File: src/rtl/muldiv_pkg.sv
// Shared types and sizing for the iterative multiply/divide unit.
package muldiv_pkg;

  localparam int MD_WIDTH = 32;
  localparam int CNT_W    = $clog2(MD_WIDTH) + 1;

  typedef enum logic [1:0] {
    OP_MULT  = 2'd0,
    OP_MULTU = 2'd1,
    OP_DIV   = 2'd2,
    OP_DIVU  = 2'd3
  } op_e;

  typedef enum logic [1:0] {
    S_IDLE,
    S_MUL,
    S_DIV,
    S_FIX
  } state_e;

  function automatic logic op_is_signed(input op_e op);
    return (op == OP_MULT) || (op == OP_DIV);
  endfunction

endpackage

File: src/rtl/muldiv_signfix.sv
// Sign correction of the unsigned-magnitude mul/div result into final {hi,lo}.
module muldiv_signfix
  import muldiv_pkg::*;
#(
  parameter int WIDTH = MD_WIDTH
) (
  input  logic [2*WIDTH-1:0] i_raw,
  input  op_e                i_op,
  input  logic               i_neg_res,
  input  logic               i_neg_rem,
  output logic [WIDTH-1:0]   o_hi,
  output logic [WIDTH-1:0]   o_lo
);

  logic [2*WIDTH-1:0] w_prod;
  logic [WIDTH-1:0]   w_rem;
  logic [WIDTH-1:0]   w_quo;

  assign w_prod = i_neg_res ? -i_raw : i_raw;
  assign w_rem  = i_raw[2*WIDTH-1:WIDTH];
  assign w_quo  = i_raw[WIDTH-1:0];

  // Divide packs {remainder, quotient}; each half carries its own sign rule.
  always_comb begin
    o_hi = w_prod[2*WIDTH-1:WIDTH];
    o_lo = w_prod[WIDTH-1:0];
    if (i_op == OP_DIV || i_op == OP_DIVU) begin
      o_hi = i_neg_rem ? -w_rem : w_rem;
      o_lo = i_neg_res ? -w_quo : w_quo;
    end
  end

endmodule

File: src/rtl/muldiv_unit.sv
// Iterative MULT/MULTU/DIV/DIVU sequencer owning HI/LO, one step per cycle.
// Optional MULDIV_EARLY_EXIT_EN lets multiplies finish once the multiplier is exhausted.
module muldiv_unit
  import muldiv_pkg::*;
#(
  parameter int WIDTH = MD_WIDTH
) (
  input  logic             clk,
  input  logic             rst,
  input  logic             start,
  input  logic [1:0]       op,
  input  logic [WIDTH-1:0] a,
  input  logic [WIDTH-1:0] b,
  input  logic             flush,
  input  logic             hi_we,
  input  logic             lo_we,
  input  logic [WIDTH-1:0] wdata,
  output logic             busy,
  output logic             done,
  output logic [WIDTH-1:0] hi,
  output logic [WIDTH-1:0] lo
);

  state_e             r_state;
  state_e             w_next;
  op_e                r_op;
  logic [CNT_W-1:0]   r_cnt;
  logic [2*WIDTH-1:0] r_acc;
  logic [2*WIDTH-1:0] r_mcand;
  logic [WIDTH-1:0]   r_mplier;
  logic [WIDTH-1:0]   r_rem;
  logic [WIDTH-1:0]   r_quo;
  logic [WIDTH-1:0]   r_divisor;
  logic [WIDTH-1:0]   r_hi;
  logic [WIDTH-1:0]   r_lo;
  logic               r_neg_res;
  logic               r_neg_rem;

  logic               w_sa;
  logic               w_sb;
  logic               w_iter_done;
  logic               w_mul_zero;
  logic               w_trial_ok;
  logic [WIDTH-1:0]   w_abs_a;
  logic [WIDTH-1:0]   w_abs_b;
  logic [WIDTH:0]     w_shift;
  logic [WIDTH:0]     w_diff;
  logic [2*WIDTH-1:0] w_raw;
  logic [WIDTH-1:0]   w_fix_hi;
  logic [WIDTH-1:0]   w_fix_lo;

  assign w_sa    = op_is_signed(op_e'(op)) & a[WIDTH-1];
  assign w_sb    = op_is_signed(op_e'(op)) & b[WIDTH-1];
  assign w_abs_a = w_sa ? -a : a;
  assign w_abs_b = w_sb ? -b : b;

  assign w_iter_done = (r_cnt == CNT_W'(WIDTH));
`ifdef MULDIV_EARLY_EXIT_EN
  assign w_mul_zero = (r_mplier == '0);
`else
  assign w_mul_zero = 1'b0;
`endif

  // Restoring divide step: shift in the next dividend bit, keep the trial if non-negative.
  assign w_shift    = {r_rem, r_quo[WIDTH-1]};
  assign w_diff     = w_shift - {1'b0, r_divisor};
  assign w_trial_ok = ~w_diff[WIDTH];

  assign w_raw = (r_op == OP_DIV || r_op == OP_DIVU) ? {r_rem, r_quo} : r_acc;

  muldiv_signfix #(.WIDTH(WIDTH)) u_signfix (
    .i_raw     (w_raw),
    .i_op      (r_op),
    .i_neg_res (r_neg_res),
    .i_neg_rem (r_neg_rem),
    .o_hi      (w_fix_hi),
    .o_lo      (w_fix_lo)
  );

  always_comb begin
    w_next = r_state;
    case (r_state)
      S_IDLE:  if (start) w_next = op[1] ? S_DIV : S_MUL;
      S_MUL:   if (w_iter_done || w_mul_zero) w_next = S_FIX;
      S_DIV:   if (w_iter_done) w_next = S_FIX;
      S_FIX:   w_next = S_IDLE;
      default: w_next = S_IDLE;
    endcase
    if (flush) w_next = S_IDLE;
  end

  always_ff @(posedge clk) begin
    if (rst) begin
      r_state   <= S_IDLE;
      r_op      <= OP_MULT;
      r_cnt     <= '0;
      r_acc     <= '0;
      r_mcand   <= '0;
      r_mplier  <= '0;
      r_rem     <= '0;
      r_quo     <= '0;
      r_divisor <= '0;
      r_hi      <= '0;
      r_lo      <= '0;
      r_neg_res <= 1'b0;
      r_neg_rem <= 1'b0;
    end else begin
      r_state <= w_next;
      case (r_state)
        S_IDLE: begin
          if (hi_we) r_hi <= wdata;
          if (lo_we) r_lo <= wdata;
          if (start && !flush) begin
            r_op      <= op_e'(op);
            r_cnt     <= '0;
            r_acc     <= '0;
            r_mcand   <= {{WIDTH{1'b0}}, w_abs_a};
            r_mplier  <= w_abs_b;
            r_rem     <= '0;
            r_quo     <= w_abs_a;
            r_divisor <= w_abs_b;
            // A zero divisor keeps the all-ones quotient unsigned.
            r_neg_res <= (w_sa ^ w_sb) && !(op[1] && b == '0);
            r_neg_rem <= w_sa;
          end
        end
        S_MUL: begin
          if (!w_iter_done && !w_mul_zero) begin
            if (r_mplier[0]) r_acc <= r_acc + r_mcand;
            r_mcand  <= r_mcand << 1;
            r_mplier <= r_mplier >> 1;
            r_cnt    <= r_cnt + CNT_W'(1);
          end
        end
        S_DIV: begin
          if (!w_iter_done) begin
            r_rem <= w_trial_ok ? w_diff[WIDTH-1:0] : w_shift[WIDTH-1:0];
            r_quo <= {r_quo[WIDTH-2:0], w_trial_ok};
            r_cnt <= r_cnt + CNT_W'(1);
          end
        end
        S_FIX: begin
          if (!flush) begin
            r_hi <= w_fix_hi;
            r_lo <= w_fix_lo;
          end
        end
        default: ;
      endcase
    end
  end

  // Results are forwarded in the FIX cycle so consumers see them alongside done.
  assign busy = (r_state != S_IDLE);
  assign done = (r_state == S_FIX) && !flush;
  assign hi   = done ? w_fix_hi : r_hi;
  assign lo   = done ? w_fix_lo : r_lo;

endmodule

File: config.mk
export PLATFORM = ihp-sg13g2
export DESIGN_NAME = muldiv_unit
export DESIGN_NICKNAME = d
export VERILOG_FILES = /design/src/rtl/muldiv_pkg.sv /design/src/rtl/muldiv_signfix.sv /design/src/rtl/muldiv_unit.sv
export SDC_FILE = /design/constraint.sdc
export NUM_CORES = 1
export LEC_CHECK = 0
export BUFFER_PORTS_ARGS = -buffer_cell sg13g2_buf_2
export CAP_MARGIN = 25
export CELL_PAD_IN_SITES_DETAIL_PLACEMENT = 1
export CELL_PAD_IN_SITES_GLOBAL_PLACEMENT = 2
export CORE_UTILIZATION = 31
export DETAILED_ROUTE_END_ITERATION = 8
export PLACE_DENSITY = 0.75
export SYNTH_ARGS = -nofsm -noshare
export SYNTH_HDL_FRONTEND = slang
export SYNTH_HIERARCHICAL = 1
export SYNTH_SLANG_ARGS = --single-unit
File: constraint.sdc
create_clock -name clk -period 8.07 [get_ports clk]
set_clock_uncertainty 0.05 [all_clocks]
set_input_delay 0.4035 -clock clk [delete_from_list [all_inputs] [get_ports clk]]
set_output_delay 0.4035 -clock clk [all_outputs]
set_load 0.02 [all_outputs]
==> impl_metrics.json, run 1 <==
{
  "ctsResizeCount": 0,
  "finalInstanceArea_mm2": 0.0518,
  "final_common_cell": "nor2_1",
  "syn_avg_cell_area_um2": 13.2,
  "grt_pass1_vias": 25300,
  "worst_pin_slew_ns": 0.689,
  "r2r_start": "r_op[1]",
  "drt_iter0_drc": 1108,
  "route.metal3.wl_um": 60100,
  "finalNetCount": 4047,
  "holdWs_ns": 0.241,
  "maxSlewViolCount": 0,
  "place.gp.congestion": 0.473,
  "dr.pass1.iters": 5,
  "drv_fanout": 0,
  "grt_overflow": 0,
  "setup_ws_ns": 3.92,
  "layout_common_cells": "nor2_1, nand2_1, a21oi_1, dfrbpq_1, tiehi",
  "routed_wirelength_um": 125000,
  "power.density_mw_per_mm2": 85.7,
  "clock_sinks": 331,
  "p_leak_uw": 5.95,
  "dpl.hpwl_um": 102000,
  "cts_hold_buf": 0,
  "rsz0062_at_grt": "no",
  "fill_cells": 11100,
  "cts-root-buf": "buf_16",
  "ir_worst_vdd_v": 0.00347,
  "core.rowCount": 102,
  "synth_area_mm2": 0.0468,
  "dr_wl_metal4_um": 1730,
  "post_cts.repair.setup_buffers": 0,
  "endpoint_kind": "primary output",
  "die_h_um": 423,
  "syn_to_final_growth_pct": 10.8,
  "grt_usage_pct": 8.84,
  "wirelength_metal2_um": 63000,
  "worstSetupStartpointType": "flop",
  "postRouteAntennaNets": 0,
  "required_ns": 7.62,
  "hold_violations": 0,
  "dr_total_vias": 24100,
  "antenna_found_initial": 0,
  "cts.path.max_buffers": 3,
  "reg2reg_depth": 18,
  "holdPathEnd": "r_rem[10]",
  "cap_violations": 0,
  "die_area_mm2": 0.179,
  "status": "finished, final reports clean",
  "seq_area_mm2": 0.0162,
  "taps": 0,
  "maxSlewHeadroom_pct": 72.5,
  "period_share_pct": 51.5,
  "rrSetupSlack_ns": 4.46,
  "drc": 0,
  "ios": 170,
  "pre_cts_ws_ns": 4.18,
  "dpl-instance-area_mm2": 0.0492,
  "setup_violations": 0,
  "core_area_mm2": 0.150,
  "whs_path_depth": 2,
  "setup_tns_ns": 0,
  "fin_util_pct": 34.7,
  "wl_per_cell_um": 31.6,
  "postSynthCellCount": 3546,
  "io_buffers": 169,
  "min_from": "r_rem[10]",
  "cts_made_buffers": 51,
  "grt_max_degree": 9,
  "cp_max_fo": 8,
  "initial_core_util_pct": 31.3,
  "worstSkewPairLatency_ns": 0.30,
  "antenna-diode-count": 0,
  "h-tree-depth": 3,
  "yosysWarningCount": 4,
  "period_needed_ns": 4.15,
  "path_clk_slew_ns": 0.03,
  "multi_input_area_mm2": 0.0265,
  "die_w_um": 423,
  "cts_tree": "built",
  "fmax_ghz": 0.241,
  "grt_pass1_wl_um": 186000,
  "r2r_end": "r_hi[29]",
  "worst-setup-path-type": "reg -> out",
  "hp-class": "reg -> reg",
  "critPathArrivalTime_ns": 3.70,
  "routed_via_density": 6.11,
  "drive_gt1_share_pct": 6.61
}
[registers in the layout, indices dropped and copies added (netlist names), 2 cells and up]
name and cells:
r_acc 64, r_cnt 6, r_divisor 32, r_hi 32
r_lo 32, r_mcand 64, r_mplier 32, r_quo 32
r_rem 32, r_state 2
[where the power goes]
group | switching, uW | internal [uW]
clock | 562 | 1040
sequential | 41.9 | 2300
combinational | 313 | 173
[layout make-up]
type / instances / share of cell area [%]
Timing Repair Buffer: 438 / 6.72
Clock buffer: 58 / 5.08
Tie cell: 331 / 4.63
Sequential cell: 331 / 31.3
Multi-Input combinational cell: 2685 / 51.2
Inverter: 105 / 1.10
[worst max path at each step]
stage                       start           end  cells past startpoint
after global routing      r_op[1]        hi[29]                     16
after detailed placement  r_op[1]        hi[29]                     16
after global placement    r_op[1]        hi[29]                     16
final                     r_op[1]        hi[29]                     16
after floorplan              b[1]  r_mplier[30]                     20
after CTS                 r_op[1]        hi[29]                     16
[worst max-delay path, cell delays in order, from the launching register on]
cell and delay, ns:
dfrbpq_1 0.26, buf_1 0.20, buf_1 0.18, buf_1 0.22, buf_1 0.25, buf_1 0.23, buf_1 0.23, buf_1 0.20
buf_1 0.23, mux2_1 0.27, or4_1 0.27, nor4_1 0.23, nand4_1 0.15, a22oi_1 0.12, xnor2_1 0.15, mux2_1 0.12
buf_2 0.10
[layer usage]
metal	vias to the layer above	part of all wire [%]	track usage, %
Metal1	12600	-	-
Metal3	253	48	15.6
Metal2	11300	50	20.0
Metal5	-	0.043	0
Metal4	3	1.4	0.00464
[through the flow]
stage	cells	power [uW]
floorplan	3876	2700
global placement	3890	2850
detailed placement	3890	2850
CTS	3948	4460
global route	3948	4590
finish	3948	4440
No activity file was read; power rests on OpenSTA's default activity.
==> run 2, diff against run 1 <==
==> constraint.sdc (replaced) <==
create_clock -name clk -period 3.9 [get_ports clk]
set_clock_uncertainty 0.05 [all_clocks]
set_input_delay 0.195 -clock clk [delete_from_list [all_inputs] [get_ports clk]]
set_output_delay 0.195 -clock clk [all_outputs]
set_load 0.02 [all_outputs]
==> run 2 against run 1 <==
  * Non-clock buffer count is 17 higher
  * Routed wire length is 0.92% lower
  * Die area stayed put
  * Via count is 0.67% lower
  * Sequential power is 110% higher
==> impl_metrics.json, run 2 (synthesis gave the netlist of run 1 again) <==
{
  "cts.path.max_buffers": 3,
  "finalInstanceArea_mm2": 0.0520,
  "dpl.hpwl_um": 101000,
  "route.metal3.wl_um": 59400,
  "antenna_found_initial": 0,
  "cts_made_buffers": 51,
  "dpl-instance-area_mm2": 0.0493,
  "worstSetupStartpointType": "flop",
  "setup_tns_ns": 0,
  "rrSetupSlack_ns": 0.59,
  "grt_util_metal4_pct": 0.0255,
  "status": "finished, final reports clean",
  "period_needed_ns": 3.46,
  "hp-class": "in -> reg",
  "worstSkewPairLatency_ns": 0.29,
  "worst_pin_slew_ns": 0.601,
  "drive_gt1_share_pct": 6.73,
  "h-tree-depth": 3,
  "cts_tree": "built",
  "fmax_ghz": 0.289,
  "wirelength_metal2_um": 63200,
  "cp-startpoint": "r_op[1]",
  "core.rowCount": 102,
  "maxSlewViolCount": 0,
  "worst-setup-path-type": "reg -> out",
  "grt_pass1_wl_um": 185000,
  "die_w_um": 423,
  "routed_via_density": 6.04,
  "place.gp.congestion": 0.479,
  "gr-max-usage-layer": "Metal2",
  "whs_path_depth": 3,
  "taps": 0,
  "postRouteAntennaNets": 0,
  "period_share_pct": 88.6,
  "drc": 0,
  "rsz0062_at_grt": "no",
  "cts-root-buf": "buf_16",
  "ios": 170,
  "endpoint_kind": "primary output",
  "critPathArrivalTime_ns": 3.21,
  "p_leak_uw": 5.95,
  "reg_top3": "r_acc (64), r_mcand (64)",
  "finalNetCount": 4064,
  "dr.pass1.iters": 4,
  "clock_sinks": 331,
  "cap_violations": 0,
  "grt_pass1_vias": 25400,
  "reg2reg_depth": 18,
  "io_buffers": 169,
  "initial_core_util_pct": 31.3,
  "power.density_mw_per_mm2": 177,
  "dr_wl_metal4_um": 1070,
  "die_area_mm2": 0.179,
  "required_ns": 3.65,
  "antenna-diode-count": 0,
  "path_clk_slew_ns": 0.02,
  "r2r_start": "r_quo[31]",
  "syn_to_final_growth_pct": 11.1,
  "cp_max_fo": 8,
  "layout_common_cells": "nor2_1, nand2_1, a21oi_1, dfrbpq_1, tiehi",
  "core_area_mm2": 0.150,
  "r2r_end": "r_rem[0]",
  "min_from": "a[0]",
  "drt_iter0_drc": 1050,
  "grt_usage_pct": 8.79,
  "wl_per_cell_um": 31.2,
  "drv_fanout": 0,
  "grt_use_metal3_pct": 15.4,
  "hold_violations": 0,
  "setup_ws_ns": 0.443,
  "pre_cts_ws_ns": 0.598,
  "routed_wirelength_um": 124000,
  "final_common_cell": "nor2_1",
  "maxSlewHeadroom_pct": 76.0,
  "use_metal2_pct": 20.0,
  "grt_max_degree": 9,
  "dr_total_vias": 24000,
  "ir_worst_vdd_v": 0.00382,
  "die_h_um": 423,
  "grt_overflow": 0,
  "setup_violations": 0,
  "post_cts.repair.setup_buffers": 0,
  "holdPathEnd": "r_mcand[0]"
}
[run 2: layout make-up]
cell class,count,area (um2)
Clock buffer,58,2630
Fill cell,11100,97600
Inverter,105,572
Multi-Input combinational cell,2685,26500
Sequential cell,331,16200
Tie cell,331,2400
Timing Repair Buffer,455,3640
[run 2: how the worst max path moves through the flow]
stage / to / slack [ns] / cells after the start
2_1_floorplan: r_mplier[30] / 1.27 / 20
3_3_place_gp: r_mcand[31] / 0.68 / 18
3_5_place_dp: r_mcand[31] / 0.60 / 18
4_1_cts: hi[14] / 0.43 / 12
5_1_grt: hi[19] / 0.15 / 12
6_report: hi[16] / 0.44 / 12
[run 2: report_power, final]
group / total, uW / internal [uW] / switching (uW)
Clock: 3320 / 2160 / 1150
Sequential: 4850 / 4770 / 85.8
Combinational: 1020 / 362 / 652
[run 2: repair_timing]
action,4_1_cts,5_1_grt
hold buffers,2,0
hold endpoints to repair,2,0
resized for setup,0,0
[run 2: worst max-delay path: stages (launching register included)]
cell and delay (ns):
dfrbpq_1 0.29, buf_1 0.24, buf_2 0.21, buf_1 0.21, o21ai_1 0.25, or3_1 0.20
nor4_1 0.30, nand4_1 0.41, buf_1 0.23, a22oi_1 0.13, xnor2_1 0.20, mux2_1 0.16
buf_2 0.11
[run 2: routing by layer]
layer / share of wire (%) / vias up
Metal1: - / 12600
Metal2: 51 / 11200
Metal3: 48 / 163
Metal4: 0.87 / 0
Metal5: 0 / -
[run 2: per-stage QoR]
step / instances / total power [uW] / hold slack, ns / util, %
3_5_place_dp: 3905 / 5900 / 0.236 / 33.0
3_3_place_gp: 3905 / 5890 / 0.233 / 33.0
6_report: 3965 / 9190 / 0.0936 / 34.8
4_1_cts: 3965 / 9220 / 0.0205 / 34.8
2_1_floorplan: 3876 / 5590 / 0.222 / -
5_1_grt: 3965 / 9480 / 0.0372 / 34.8
